This run uses the IHP SG13G2 PDK with a modified .lib file. The gates' delay, capacitance and power values were changed, so the results differ from those of the original IHP SG13G2. The other PDK files (.lef, .gds, wire RC) are unchanged.

File: src/rtl/xnor_popcnt_acc_pkg.sv
// Shared types and sizing helpers for the BNN xnor/popcount accumulator.
package lpa_bnn_pkg;

    typedef enum logic [1:0] {
        IDLE = 2'd0,
        ACC  = 2'd1,
        DONE = 2'd2
    } state_t;

    function automatic int acc_width(input int bw, input int beats);
        return $clog2(bw * beats + 1);
    endfunction

endpackage

File: src/rtl/xnor_popcnt_acc_popcount.sv
// Combinational population count of a BW-bit word.
module popcount #(
    parameter  int BW = 8,
    localparam int CW = $clog2(BW + 1)
) (
    input  logic [BW-1:0] bits,
    output logic [CW-1:0] count
);

    always_comb begin
        count = '0;
        for (int i = 0; i < BW; i++) begin
            count = count + CW'(bits[i]);
        end
    end

endmodule

File: src/rtl/xnor_popcnt_acc.sv
// Streaming binary dot-product: popcount(act ~^ wgt) summed over BEATS beats.
// XNOR_ACC_AND_MODE_EN adds i_mode to select an AND (unipolar) product.
module xnor_popcnt_acc
    import lpa_bnn_pkg::*;
#(
    parameter  int BW    = 8,
    parameter  int BEATS = 32,
    localparam int ACC_W = acc_width(BW, BEATS)
) (
    input  logic             clk,
    input  logic             reset,
    input  logic             i_valid,
    output logic             o_ready,
    input  logic [BW-1:0]    i_act,
    input  logic [BW-1:0]    i_wgt,
`ifdef XNOR_ACC_AND_MODE_EN
    input  logic             i_mode,
`endif
    input  logic [ACC_W-1:0] i_thresh,
    output logic             o_valid,
    input  logic             i_ready,
    output logic [ACC_W-1:0] o_sum,
    output logic             o_bit
);

    localparam int PC_W  = $clog2(BW + 1);
    localparam int CNT_W = $clog2(BEATS + 1);

    state_t            state, state_n;
    logic [CNT_W-1:0]  cnt, cnt_n;
    logic [ACC_W-1:0]  acc, acc_n;
    logic [ACC_W-1:0]  thresh_r, thresh_n;
    logic [BW-1:0]     prod;
    logic [PC_W-1:0]   pc;
    logic              accept;

`ifdef XNOR_ACC_AND_MODE_EN
    logic mode_r, mode_n, use_and;

    // Only the first beat of a product reads i_mode; later beats use the held copy.
    assign use_and = (state == ACC) ? mode_r : i_mode;
    assign prod    = use_and ? (i_act & i_wgt) : (i_act ~^ i_wgt);
`else
    assign prod    = i_act ~^ i_wgt;
`endif

    popcount #(.BW(BW)) u_popcount (
        .bits  (prod),
        .count (pc)
    );

    assign o_ready = (state == DONE) ? i_ready : 1'b1;
    assign accept  = i_valid && o_ready;
    assign o_valid = (state == DONE);
    assign o_sum   = o_valid ? acc : '0;
    assign o_bit   = o_valid && (acc >= thresh_r);

    always_comb begin
        state_n  = state;
        cnt_n    = cnt;
        acc_n    = acc;
        thresh_n = thresh_r;
`ifdef XNOR_ACC_AND_MODE_EN
        mode_n   = mode_r;
`endif
        unique case (state)
            IDLE, DONE: begin
                if (accept) begin
                    acc_n    = ACC_W'(pc);
                    cnt_n    = CNT_W'(1);
                    thresh_n = i_thresh;
`ifdef XNOR_ACC_AND_MODE_EN
                    mode_n   = i_mode;
`endif
                    state_n  = ACC;
                end else if (state == DONE && i_ready) begin
                    acc_n   = '0;
                    cnt_n   = '0;
                    state_n = IDLE;
                end
            end
            ACC: begin
                if (accept) begin
                    acc_n = acc + ACC_W'(pc);
                    cnt_n = cnt + CNT_W'(1);
                    if (cnt == CNT_W'(BEATS - 1)) begin
                        state_n = DONE;
                    end
                end
            end
            default: state_n = IDLE;
        endcase
    end

    always_ff @(posedge clk or negedge reset) begin
        if (!reset) begin
            state    <= IDLE;
            cnt      <= '0;
            acc      <= '0;
            thresh_r <= '0;
`ifdef XNOR_ACC_AND_MODE_EN
            mode_r   <= 1'b0;
`endif
        end else begin
            state    <= state_n;
            cnt      <= cnt_n;
            acc      <= acc_n;
            thresh_r <= thresh_n;
`ifdef XNOR_ACC_AND_MODE_EN
            mode_r   <= mode_n;
`endif
        end
    end

endmodule

File: config.mk
export PLATFORM = ihp-sg13g2
export DESIGN_NAME = xnor_popcnt_acc
export DESIGN_NICKNAME = d
export VERILOG_FILES = /design/src/rtl/xnor_popcnt_acc_pkg.sv /design/src/rtl/xnor_popcnt_acc_popcount.sv /design/src/rtl/xnor_popcnt_acc.sv
export SDC_FILE = /design/constraint.sdc
export NUM_CORES = 1
export LEC_CHECK = 0
export BUFFER_PORTS_ARGS = -buffer_cell sg13g2_buf_4
export CAP_MARGIN = 30
export CORE_MARGIN = 17
export CORE_UTILIZATION = 56
export CTS_CLUSTER_DIAMETER = 50
export DETAILED_ROUTE_END_ITERATION = 8
export LIB_FILES = /design/modified/sg13g2_stdcell_typ_1p20V_25C.lib
export PLACE_DENSITY = 0.9
export RECOVER_POWER = 100
export SYNTH_ARGS = -nofsm -noshare
export SYNTH_HDL_FRONTEND = slang
export SYNTH_SLANG_ARGS = --single-unit
File: constraint.sdc
create_clock -name clk -period 2.6 [get_ports clk]
set_input_delay 0.26 -clock clk [delete_from_list [all_inputs] [get_ports clk]]
set_output_delay 0.26 -clock clk [all_outputs]
set_load 0.005 [all_outputs]
File: ihp-sg13g2_excerpts/config.mk
# Some lines of ihp-sg13g2/config.mk
# The design's config.mk overrides what is set with ?=.
export DONT_USE_CELLS += \
sg13g2_lgcp_1 \
sg13g2_sighold \
sg13g2_slgcp_1 \
sg13g2_dfrbp_2
export CORE_MARGIN ?= 17.5
export PLACE_DENSITY ?= 0.65
export MIN_ROUTING_LAYER    ?= Metal2
export MAX_ROUTING_LAYER    ?= Metal5
File: ihp-sg13g2_excerpts/tech.lef
# Some lines of ihp-sg13g2/lef/sg13g2_tech.lef
LAYER Metal1
  TYPE ROUTING ;
  DIRECTION HORIZONTAL ;
  PITCH 0.42 ;
  WIDTH 0.16 ;
END Metal1
LAYER Metal2
  TYPE ROUTING ;
  DIRECTION VERTICAL ;
  PITCH 0.48 ;
  WIDTH 0.20 ;
END Metal2
LAYER Metal3
  TYPE ROUTING ;
  DIRECTION HORIZONTAL ;
  PITCH 0.42 ;
  WIDTH 0.20 ;
END Metal3
LAYER Metal4
  TYPE ROUTING ;
  DIRECTION VERTICAL ;
  PITCH 0.48 ;
  WIDTH 0.20 ;
END Metal4
LAYER Metal5
  TYPE ROUTING ;
  DIRECTION HORIZONTAL ;
  PITCH 0.42 ;
  WIDTH 0.20 ;
END Metal5
# Some lines of ihp-sg13g2/lef/sg13g2_stdcell.lef
SITE CoreSite
  CLASS CORE ;
  SIZE 0.48 BY 3.78 ;
END CoreSite
File: ihp-sg13g2_excerpts/setRC.tcl
# Some lines of ihp-sg13g2/setRC.tcl
# Resistance in kohm and capacitance in pF, per um of wire. Final timing uses extracted values instead.
set_layer_rc -layer Metal2 -resistance 2.53519E-03 -capacitance 1.69121E-04
set_layer_rc -layer Metal3 -resistance 1.54329E-03 -capacitance 1.82832E-04
set_layer_rc -layer Metal4 -resistance 6.31424E-04 -capacitance 1.66454E-04
set_layer_rc -layer Metal5 -resistance 6.84051E-04 -capacitance 8.57431E-05
set_wire_rc -signal -resistance 2.07259E-03 -capacitance 1.73072E-04
set_wire_rc -clock -resistance 2.48603E-03 -capacitance 1.44812E-04
File: ihp-sg13g2_excerpts/modified/cells.lib
/* modified .lib (not the original values) */
/* An excerpt, not the whole library; the values are the modified ones that the flow read. It holds,
   for a selection of cell families, the type with the most instances after synthesis. Some cells of
   the worst setup path after synthesis are included. Some of that path's arcs have their delay
   table, with only the index points near the path's slews and loads. Of an arc's conditions, only
   those that set its delay on the path are kept. The other tables are samples, cut to their first
   index points. Other cells, attributes and tables are omitted. */
/* /design/modified/sg13g2_stdcell_typ_1p20V_25C.lib (modified) */
library (sg13g2_stdcell_typ_1p20V_25C) {
  delay_model : table_lookup;
  capacitive_load_unit (1,pf);
  leakage_power_unit : "1pW";
  time_unit : "1ns";
  voltage_unit : "1V";
  input_threshold_pct_fall : 50;
  input_threshold_pct_rise : 50;
  nom_voltage : 1.2;
  output_threshold_pct_fall : 50;
  output_threshold_pct_rise : 50;
  slew_lower_threshold_pct_fall : 20;
  slew_lower_threshold_pct_rise : 20;
  slew_upper_threshold_pct_fall : 80;
  slew_upper_threshold_pct_rise : 80;
  power_lut_template (POWER_7x7ds1) {
    variable_1 : input_transition_time;
    variable_2 : total_output_net_capacitance;
  }
  lu_table_template (TIMING_DELAY_7x7ds1) {
    variable_1 : input_net_transition;
    variable_2 : total_output_net_capacitance;
  }
  power_lut_template (passive_POWER_7x1ds1) {
    variable_1 : input_transition_time;
  }
  cell (sg13g2_a221oi_1) {
    area : 14.5152;
    pin (Y) {
      direction : "output";
      function : "!((A1*A2)+(B1*B2)+C1)";
      max_capacitance : 0.3;
      timing () {
        related_pin : "A1";
        timing_sense : negative_unate;
        timing_type : combinational;
        when : "(A2 * !B1 * !B2 * !C1)";
        cell_fall (TIMING_DELAY_7x7ds1) {
          index_1 ("0.0186, 0.0966, 0.174");
          index_2 ("0.001, 0.0234");
          values ( \
            "0.0523374, 0.154429", \
            "0.0891793, 0.197393", \
            "0.113953, 0.236661" \
          );
        }
      }
    }
    pin (A1) {
      direction : "input";
      capacitance : 0.00281822;
    }
    pin (A2) {
      direction : "input";
      capacitance : 0.00285235;
    }
    pin (B1) {
      direction : "input";
      capacitance : 0.0027783;
    }
    pin (B2) {
      direction : "input";
      capacitance : 0.00286956;
    }
    pin (C1) {
      direction : "input";
      capacitance : 0.0027131;
    }
  }
  cell (sg13g2_a22oi_1) {
    area : 10.8486;
    cell_leakage_power : 119.424;
    pin (Y) {
      direction : "output";
      function : "!((A1*A2)+(B1*B2))";
      max_capacitance : 0.3;
      timing () {
        related_pin : "A2";
        timing_sense : negative_unate;
        timing_type : combinational;
        when : "(A1 * B1)";
        cell_rise (TIMING_DELAY_7x7ds1) {
          index_1 ("0.0186, 0.0966, 0.174");
          index_2 ("0.001, 0.0234");
          values ( \
            "0.0626192, 0.196013", \
            "0.0932659, 0.23047", \
            "0.112451, 0.259394" \
          );
        }
      }
    }
    pin (A1) {
      direction : "input";
      capacitance : 0.00294843;
    }
    pin (A2) {
      direction : "input";
      capacitance : 0.00294091;
    }
    pin (B1) {
      direction : "input";
      capacitance : 0.00288598;
    }
    pin (B2) {
      direction : "input";
      capacitance : 0.00286462;
    }
  }
  cell (sg13g2_and2_1) {
    area : 9.072;
    cell_leakage_power : 114.216;
    pin (X) {
      direction : "output";
      function : "(A*B)";
      max_capacitance : 0.3;
      timing () {
        related_pin : "A";
        timing_sense : positive_unate;
        timing_type : combinational;
        cell_rise (TIMING_DELAY_7x7ds1) {
          index_1 ("0.0186, 0.0966");
          index_2 ("0.001, 0.0234");
          values ( \
            "0.0556899, 0.113469", \
            "0.0827292, 0.141326" \
          );
        }
      }
    }
    pin (A) {
      direction : "input";
      capacitance : 0.00246628;
    }
    pin (B) {
      direction : "input";
      capacitance : 0.00246004;
    }
  }
  cell (sg13g2_buf_1) {
    area : 7.2576;
    cell_leakage_power : 89.3568;
    pin (X) {
      direction : "output";
      function : "A";
      max_capacitance : 0.3;
    }
    pin (A) {
      direction : "input";
      capacitance : 0.00233129;
    }
  }
  cell (sg13g2_buf_4) {
    area : 14.5152;
    pin (X) {
      direction : "output";
      function : "A";
      max_capacitance : 1.2;
      timing () {
        related_pin : "A";
        timing_sense : positive_unate;
        timing_type : combinational;
        cell_fall (TIMING_DELAY_7x7ds1) {
          index_1 ("0.0966, 0.174");
          index_2 ("0.001, 0.0936, 0.156");
          values ( \
            "0.0878637, 0.145248, 0.17655", \
            "0.109582, 0.168802, 0.200076" \
          );
        }
      }
    }
    pin (A) {
      direction : "input";
      capacitance : 0.00381321;
    }
  }
  cell (sg13g2_dfrbpq_1) {
    area : 48.9888;
    cell_leakage_power : 377.782;
    pin (Q) {
      direction : "output";
      function : "IQ";
      max_capacitance : 0.3;
      timing () {
        related_pin : "CLK";
        timing_sense : non_unate;
        timing_type : rising_edge;
        cell_rise (TIMING_DELAY_7x7ds1) {
          index_1 ("0.0186, 0.0966, 0.174");
          index_2 ("0.001, 0.0234, 0.039");
          values ( \
            "0.148496, 0.210478, 0.251628", \
            "0.184189, 0.246717, 0.287977", \
            "0.208574, 0.270987, 0.312237" \
          );
        }
      }
    }
    pin (CLK) {
      direction : "input";
      capacitance : 0.00340671;
      internal_power () {
        rise_power (passive_POWER_7x1ds1) {
          index_1 ("0.0186, 0.0966");
          values ( \
            "0.0101631, 0.00980766" \
          );
        }
      }
    }
    pin (D) {
      direction : "input";
      capacitance : 0.00174613;
    }
    pin (RESET_B) {
      direction : "input";
      capacitance : 0.00625659;
    }
    ff (IQ,IQN) {
      clear : "RESET_B'";
      clocked_on : "CLK";
      next_state : "D";
    }
  }
  cell (sg13g2_inv_1) {
    area : 5.4432;
    cell_leakage_power : 42.2121;
    pin (Y) {
      direction : "output";
      function : "!(A)";
      max_capacitance : 0.3;
      timing () {
        related_pin : "A";
        timing_sense : negative_unate;
        timing_type : combinational;
        cell_rise (TIMING_DELAY_7x7ds1) {
          index_1 ("0.0186, 0.0966, 0.174");
          index_2 ("0.001, 0.0234, 0.039");
          values ( \
            "0.0180969, 0.0747093, 0.112761", \
            "0.0350534, 0.112094, 0.151661", \
            "0.0435242, 0.141706, 0.185889" \
          );
        }
      }
    }
    pin (A) {
      direction : "input";
      capacitance : 0.00361299;
    }
  }
  cell (sg13g2_mux2_1) {
    area : 18.144;
    cell_leakage_power : 177.364;
    pin (X) {
      direction : "output";
      function : "(!S*A0)+(S*A1)";
      max_capacitance : 0.3;
      timing () {
        related_pin : "A0";
        timing_sense : positive_unate;
        timing_type : combinational;
        cell_rise (TIMING_DELAY_7x7ds1) {
          index_1 ("0.0186, 0.0966, 0.174");
          index_2 ("0.001, 0.0234, 0.039");
          values ( \
            "0.0964255, 0.182619, 0.236797", \
            "0.13977, 0.226369, 0.280665", \
            "0.169266, 0.256955, 0.311426" \
          );
        }
      }
    }
    pin (A0) {
      direction : "input";
      capacitance : 0.00275274;
    }
    pin (A1) {
      direction : "input";
      capacitance : 0.00285576;
    }
    pin (S) {
      direction : "input";
      capacitance : 0.00499981;
    }
  }
  cell (sg13g2_nand2_1) {
    area : 7.2576;
    cell_leakage_power : 79.6207;
    pin (Y) {
      direction : "output";
      function : "!(A*B)";
      max_capacitance : 0.3;
      timing () {
        related_pin : "B";
        timing_sense : negative_unate;
        timing_type : combinational;
        cell_fall (TIMING_DELAY_7x7ds1) {
          index_1 ("0.0966, 0.174");
          index_2 ("0.001, 0.0234");
          values ( \
            "0.0590975, 0.163409", \
            "0.0732315, 0.194395" \
          );
        }
      }
    }
    pin (A) {
      direction : "input";
      capacitance : 0.00366513;
    }
    pin (B) {
      direction : "input";
      capacitance : 0.00378221;
    }
  }
  cell (sg13g2_nor2_1) {
    area : 7.2576;
    cell_leakage_power : 80.4358;
    pin (Y) {
      direction : "output";
      function : "!(A+B)";
      max_capacitance : 0.3;
      timing () {
        related_pin : "A";
        timing_sense : negative_unate;
        timing_type : combinational;
        cell_rise (TIMING_DELAY_7x7ds1) {
          index_1 ("0.0186, 0.0966, 0.174");
          index_2 ("0.001, 0.0234");
          values ( \
            "0.0314609, 0.129688", \
            "0.049208, 0.15303", \
            "0.058851, 0.173397" \
          );
        }
      }
    }
    pin (A) {
      direction : "input";
      capacitance : 0.00285824;
    }
    pin (B) {
      direction : "input";
      capacitance : 0.00274392;
    }
  }
  cell (sg13g2_o21ai_1) {
    area : 9.072;
    cell_leakage_power : 139.304;
    pin (Y) {
      direction : "output";
      function : "!((A1+A2)*B1)";
      max_capacitance : 0.3;
      timing () {
        related_pin : "A1";
        timing_sense : negative_unate;
        timing_type : combinational;
        cell_rise (TIMING_DELAY_7x7ds1) {
          index_1 ("0.0186, 0.0966");
          index_2 ("0.001, 0.0234");
          values ( \
            "0.0487943, 0.163248", \
            "0.0696043, 0.186903" \
          );
        }
      }
      internal_power () {
        related_pin : "B1";
        rise_power (POWER_7x7ds1) {
          index_1 ("0.0186, 0.0966, 0.174");
          index_2 ("0.001, 0.0234");
          values ( \
            "0.00126008, 0.0016422", \
            "0.00114597, 0.00146658", \
            "0.00125629, 0.00135895" \
          );
        }
      }
    }
    pin (A1) {
      direction : "input";
      capacitance : 0.00461902;
    }
    pin (A2) {
      direction : "input";
      capacitance : 0.00457662;
    }
    pin (B1) {
      direction : "input";
      capacitance : 0.00439719;
    }
  }
  cell (sg13g2_or3_1) {
    area : 12.7008;
    cell_leakage_power : 135.335;
    pin (X) {
      direction : "output";
      function : "(A+B+C)";
      max_capacitance : 0.3;
    }
    pin (A) {
      direction : "input";
      capacitance : 0.00293148;
    }
    pin (B) {
      direction : "input";
      capacitance : 0.00285622;
    }
    pin (C) {
      direction : "input";
      capacitance : 0.00271548;
    }
  }
  cell (sg13g2_or4_2) {
    area : 16.3296;
    pin (X) {
      direction : "output";
      function : "(A+B+C+D)";
      max_capacitance : 0.6;
      timing () {
        related_pin : "C";
        timing_sense : positive_unate;
        timing_type : combinational;
        cell_fall (TIMING_DELAY_7x7ds1) {
          index_1 ("0.0186, 0.0966, 0.174");
          index_2 ("0.001, 0.0468");
          values ( \
            "0.222267, 0.332908", \
            "0.249421, 0.36014", \
            "0.274055, 0.385074" \
          );
        }
      }
    }
    pin (A) {
      direction : "input";
      capacitance : 0.00290175;
    }
    pin (B) {
      direction : "input";
      capacitance : 0.0028195;
    }
    pin (C) {
      direction : "input";
      capacitance : 0.00278375;
    }
    pin (D) {
      direction : "input";
      capacitance : 0.00268721;
    }
  }
  cell (sg13g2_xnor2_1) {
    area : 14.5152;
    cell_leakage_power : 132.442;
    pin (Y) {
      direction : "output";
      function : "!(A^B)";
      max_capacitance : 0.3;
      timing () {
        related_pin : "A";
        timing_sense : non_unate;
        timing_type : combinational;
        cell_fall (TIMING_DELAY_7x7ds1) {
          index_1 ("0.0966, 0.174, 0.3294");
          index_2 ("0.0234, 0.039, 0.0648");
          values ( \
            "0.13901, 0.189259, 0.2716", \
            "0.163553, 0.215772, 0.299007", \
            "0.204183, 0.262377, 0.350721" \
          );
        }
      }
      internal_power () {
        related_pin : "B";
        rise_power (POWER_7x7ds1) {
          index_1 ("0.0186, 0.0966, 0.174");
          index_2 ("0.001, 0.0234");
          values ( \
            "0.00429552, 0.00427766", \
            "0.00411343, 0.00419856", \
            "0.00411645, 0.00420609" \
          );
        }
      }
    }
    pin (A) {
      direction : "input";
      capacitance : 0.00573423;
    }
    pin (B) {
      direction : "input";
      capacitance : 0.00519008;
    }
  }
}
# results with the modified .lib
# The excerpt's cells in the synthesized netlist
[synth_cells_by_type]
columns = ["cell_type", "count", "total_area_um2"]
rows = [
  ["dfrbpq_1", 26, 1273.7],
  ["nand2_1", 26, 188.7],
  ["o21ai_1", 25, 226.8],
  ["nor2_1", 19, 137.9],
  ["xnor2_1", 17, 246.8],
  ["and2_1", 16, 145.2],
  ["inv_1", 15, 81.6],
  ["a22oi_1", 9, 97.6],
  ["mux2_1", 7, 127.0],
  ["a221oi_1", 6, 87.1],
  ["or3_1", 3, 38.1],
  ["buf_1", 3, 21.8],
  ["or4_2", 1, 16.3],
  ["buf_4", 1, 14.5],
  ["other types (21)", 77, 874.5],
  ["all cells", 251, 3577.7],
]

# Worst setup path after synthesis, arc by arc
# OpenSTA, ideal clock, no wires.
[synth_launch]
path_type = "input port to flip-flop"
input_arrival_ns = 0.2600
[synth_path_arcs]
columns = ["cell_type", "arc", "edges", "input_transition_ns", "load_pF", "cell_delay_ns"]
rows = [
  ["xnor2_1", "A -> Y", "fall -> rise", 0.0000, 0.0124, 0.0882],
  ["xnor2_1", "A -> Y", "rise -> rise", 0.1002, 0.0297, 0.1976],
  ["xnor2_1", "A -> Y", "rise -> fall", 0.2095, 0.0272, 0.1860],
  ["a22oi_1", "B2 -> Y", "fall -> rise", 0.1458, 0.0148, 0.1837],
  ["nand2_1", "B -> Y", "rise -> fall", 0.1691, 0.0027, 0.0816],
  ["a21o_2", "A2 -> X", "fall -> fall", 0.0459, 0.0087, 0.1529],
  ["buf_8", "A -> X", "fall -> fall", 0.0400, 0.0187, 0.0700],
  ["a22oi_1", "A2 -> Y", "fall -> rise", 0.0206, 0.0028, 0.0741],
  ["a221oi_1", "A1 -> Y", "rise -> fall", 0.0681, 0.0092, 0.1147],
  ["buf_4", "A -> X", "fall -> fall", 0.1072, 0.0372, 0.1134],
  ["or4_2", "C -> X", "fall -> fall", 0.0398, 0.0070, 0.2440],
  ["nand2_2", "B -> Y", "fall -> rise", 0.0620, 0.0017, 0.0389],
]
[synth_path_end]
arrival_time_ns = 1.8050
required_ns = 2.4884
setup_slack_ns = 0.6835

# results with the modified .lib
==> impl_metrics.json <==
{
  "min_period_over_period": 0.869,
  "tightestPinTransition_ns": 0.377,
  "critPathLaunchType": "primary input",
  "cts_tree": "done",
  "die_h_um": 114,
  "drv_fanout": 0,
  "fin_crit_ns": 2.26,
  "via_count": 1880,
  "fmax_mhz": 443,
  "synth_warnings": 1,
  "routed_wirelength_um": 6740,
  "muxShareOfSynthArea": 0.0355,
  "max_stage_delay_ns": 0.35,
  "drtIter0Drc": 137,
  "nWellTaps": 0,
  "syn_nets": 280,
  "viasPerCell": 6.20,
  "p_clk_frac": 0.100,
  "finalSetupViolations": 0,
  "drv_slew": 0,
  "worstSetupPathType": "in -> reg",
  "insertion_delay_ns": 0.17,
  "cts_num_sinks": 26,
  "place.gp.congestion": 0.507,
  "synth_area_um2": 3580,
  "n_antenna_cell": 0,
  "post-route-util": 0.702,
  "layout_commonest_cell": "buf_4",
  "yosysSeqAreaShare": 0.356,
  "dp_slack_ns": 0.250,
  "htreeDepth": 2,
  "grt_pass1_vias": 1822,
  "status": "finished, final reports clean",
  "tns_ns": 0,
  "io_buffers": 40,
  "overflow": 0,
  "power.total_mw": 1.54,
  "cp_max_fo": 8,
  "yosys.area_share.simple": 0.289,
  "leakage_nw": 129,
  "start_util": 0.598,
  "rrSetupSlack_ns": 1.23,
  "p_switching_uw": 565,
  "grt_max_degree": 9,
  "place.detailed.hpwl_um": 5640,
  "cts.reportedPaths.clkPinSlew_ns": 0.05,
  "io_pins": 41,
  "cts_resized": 0,
  "final_nets": 332,
  "coreArea_um2": 5990,
  "ant_nets": 0,
  "synth_xor_area_frac": 0.105,
  "numCtsBuffers": 5,
  "rows": 20,
  "rsz0062_at_grt": "no",
  "hold_path_class": "in -> reg",
  "hold_slack_ns": 0.231,
  "path_cells": "buf_4 > xnor2_1 > xnor2_1 > xor2_1 > mux2_1 > nor4_1 > xnor2_1 > a21o_1 > a221oi_1 > buf_1 > or3_1 > a21oi_1",
  "postCtsSetupRepairBufs": 0,
  "grt_use_total": 0.0756,
  "die_area_um2": 13000,
  "ys.flop_type": "dfrbpq_1",
  "crit_top_cell": "xnor2_1",
  "clock_path_buffers": 2,
  "instances_no_fill": 303,
  "synth_compound_area_frac": 0.165,
  "grt_antenna_before_repair": 0,
  "wl_per_cell_um": 22.2,
  "p_comb_frac": 0.359,
  "syn_inst": 251,
  "p_sw_frac": 0.367,
  "power.internal_uw": 973,
  "fin_ws_ns": 0.342,
  "synth_comb_area_leader": "simple AND/OR/NAND/NOR gates",
  "place_inst": 296,
  "vdd_ir_drop_max_mv": 3.51,
  "crit_required_ns": 2.66,
  "avgSynthCellArea_um2": 14.3,
  "max_slew_margin": 0.850,
  "post-route-drc-count": 0,
  "seq_power_share": 0.541,
  "final_cell_mix": "buf_4 (32), nand2_1 (27), dfrbpq_1 (26)",
  "crit_slowest_cell": "a221oi_1",
  "hold_viol": 0,
  "maxCapViolCount": 0,
  "cts_root_buf": "buf_4",
  "drive_gt1_frac": 0.125,
  "arrival_ns": 2.32,
  "endpoint_kind": "flop",
  "synth.ff_latch_count": 26,
  "yosysUniqueCellTypes": 35,
  "fin_skew_ns": 0.00228,
  "fin_area_um2": 4200,
  "drt-pass1-iter-count": 4,
  "grt_pass1_wl_um": 11100,
  "die_w_um": 114,
  "syn_to_final_growth_pct": 17.5,
  "hold_buffers": 0,
  "dpl_cell_area_um2": 4150,
  "powerDensity_nw_per_um2": 366
}
-- state kept, by name (all words and copies together), names as in the netlist --
signal	count
state	2
cnt	6
thresh_r	9
acc	9
-- kinds of logic after synthesis --
kind of cell / after synthesis
xor+xnor: 26
mux: 7
simple gates: 114
flops: 26
compound gates: 56
buf+inv: 22
-- worst max-delay path, delay by kind of cell --
kind	cells	cell delay, ns
xor gates and xnor gates	4	0.66
muxes	1	0.23
AOI/OAI and AO/OA	3	0.56
and+or+nand+nor	2	0.33
buffers and inverters	2	0.28
-- cell usage after synthesis, types with 2 or more instances --
master | n | area, µm²
xnor2_1 | 17 | 247
xor2_1 | 9 | 131
and3_1 | 2 | 25.4
nor2_1 | 19 | 138
nand3_1 | 12 | 109
a221oi_1 | 6 | 87.1
or4_1 | 2 | 29.0
a21o_1 | 5 | 63.5
a22oi_1 | 9 | 97.6
o21ai_1 | 25 | 227
or3_1 | 3 | 38.1
inv_1 | 15 | 81.6
buf_8 | 2 | 47.2
a21oi_2 | 2 | 29.0
a21oi_1 | 8 | 72.6
mux2_1 | 7 | 127
or2_1 | 2 | 18.1
and2_1 | 16 | 145
or2_2 | 2 | 21.8
nand4_1 | 4 | 43.5
buf_1 | 3 | 21.8
dfrbpq_1 | 26 | 1270
nor2b_1 | 5 | 45.4
nor3_1 | 5 | 45.4
nand2_1 | 26 | 189
nor4_1 | 2 | 21.8
nand2b_1 | 8 | 72.6
or3_2 | 2 | 29.0
-- worst paths after layout --
check / start / endpoint / depth (start not counted)
worst max register to register: state[1] / acc[5] / 8
worst max-delay path: i_act[1] / acc[8] / 12
worst min-delay path: i_thresh[8] / thresh_r[8] / 3
worst min register to register: cnt[5] / cnt[5] / 2
max in group asynchronous: reset / cnt[0] / 3
min in group asynchronous: reset / thresh_r[7] / 1
-- cell type report --
type	count	area (µm²)
Clock inverter	2	10.9
Timing Repair Buffer	52	660
Sequential cell	26	1270
Inverter	15	81.6
Multi-Input combinational cell	203	2100
Fill cell	301	1780
Clock buffer	5	72.6
-- power by group through the flow --
| stage | sequential (mW) | clock, mW | combinational (mW) |
|---|---|---|---|
| CTS | 0.832 | 0.157 | 0.551 |
| finish | 0.832 | 0.154 | 0.553 |
| global placement | 0.831 | 0 | 0.522 |
| floorplan | 0.795 | 0 | 0.468 |
| global route | 0.849 | 0.175 | 0.618 |
| detailed placement | 0.838 | 0 | 0.548 |
-- metal layers --
| layer | wire [µm] | vias to the layer above | track usage |
|---|---|---|---|
| Metal2 | 3890 | 822 | 0.208 |
| Metal5 | 0 | - | 0 |
| Metal1 | - | 1000 | - |
| Metal3 | 2600 | 58 | 0.104 |
| Metal4 | 249 | 0 | 0.00370 |
Note: power is estimated with default switching activity, not from simulation.
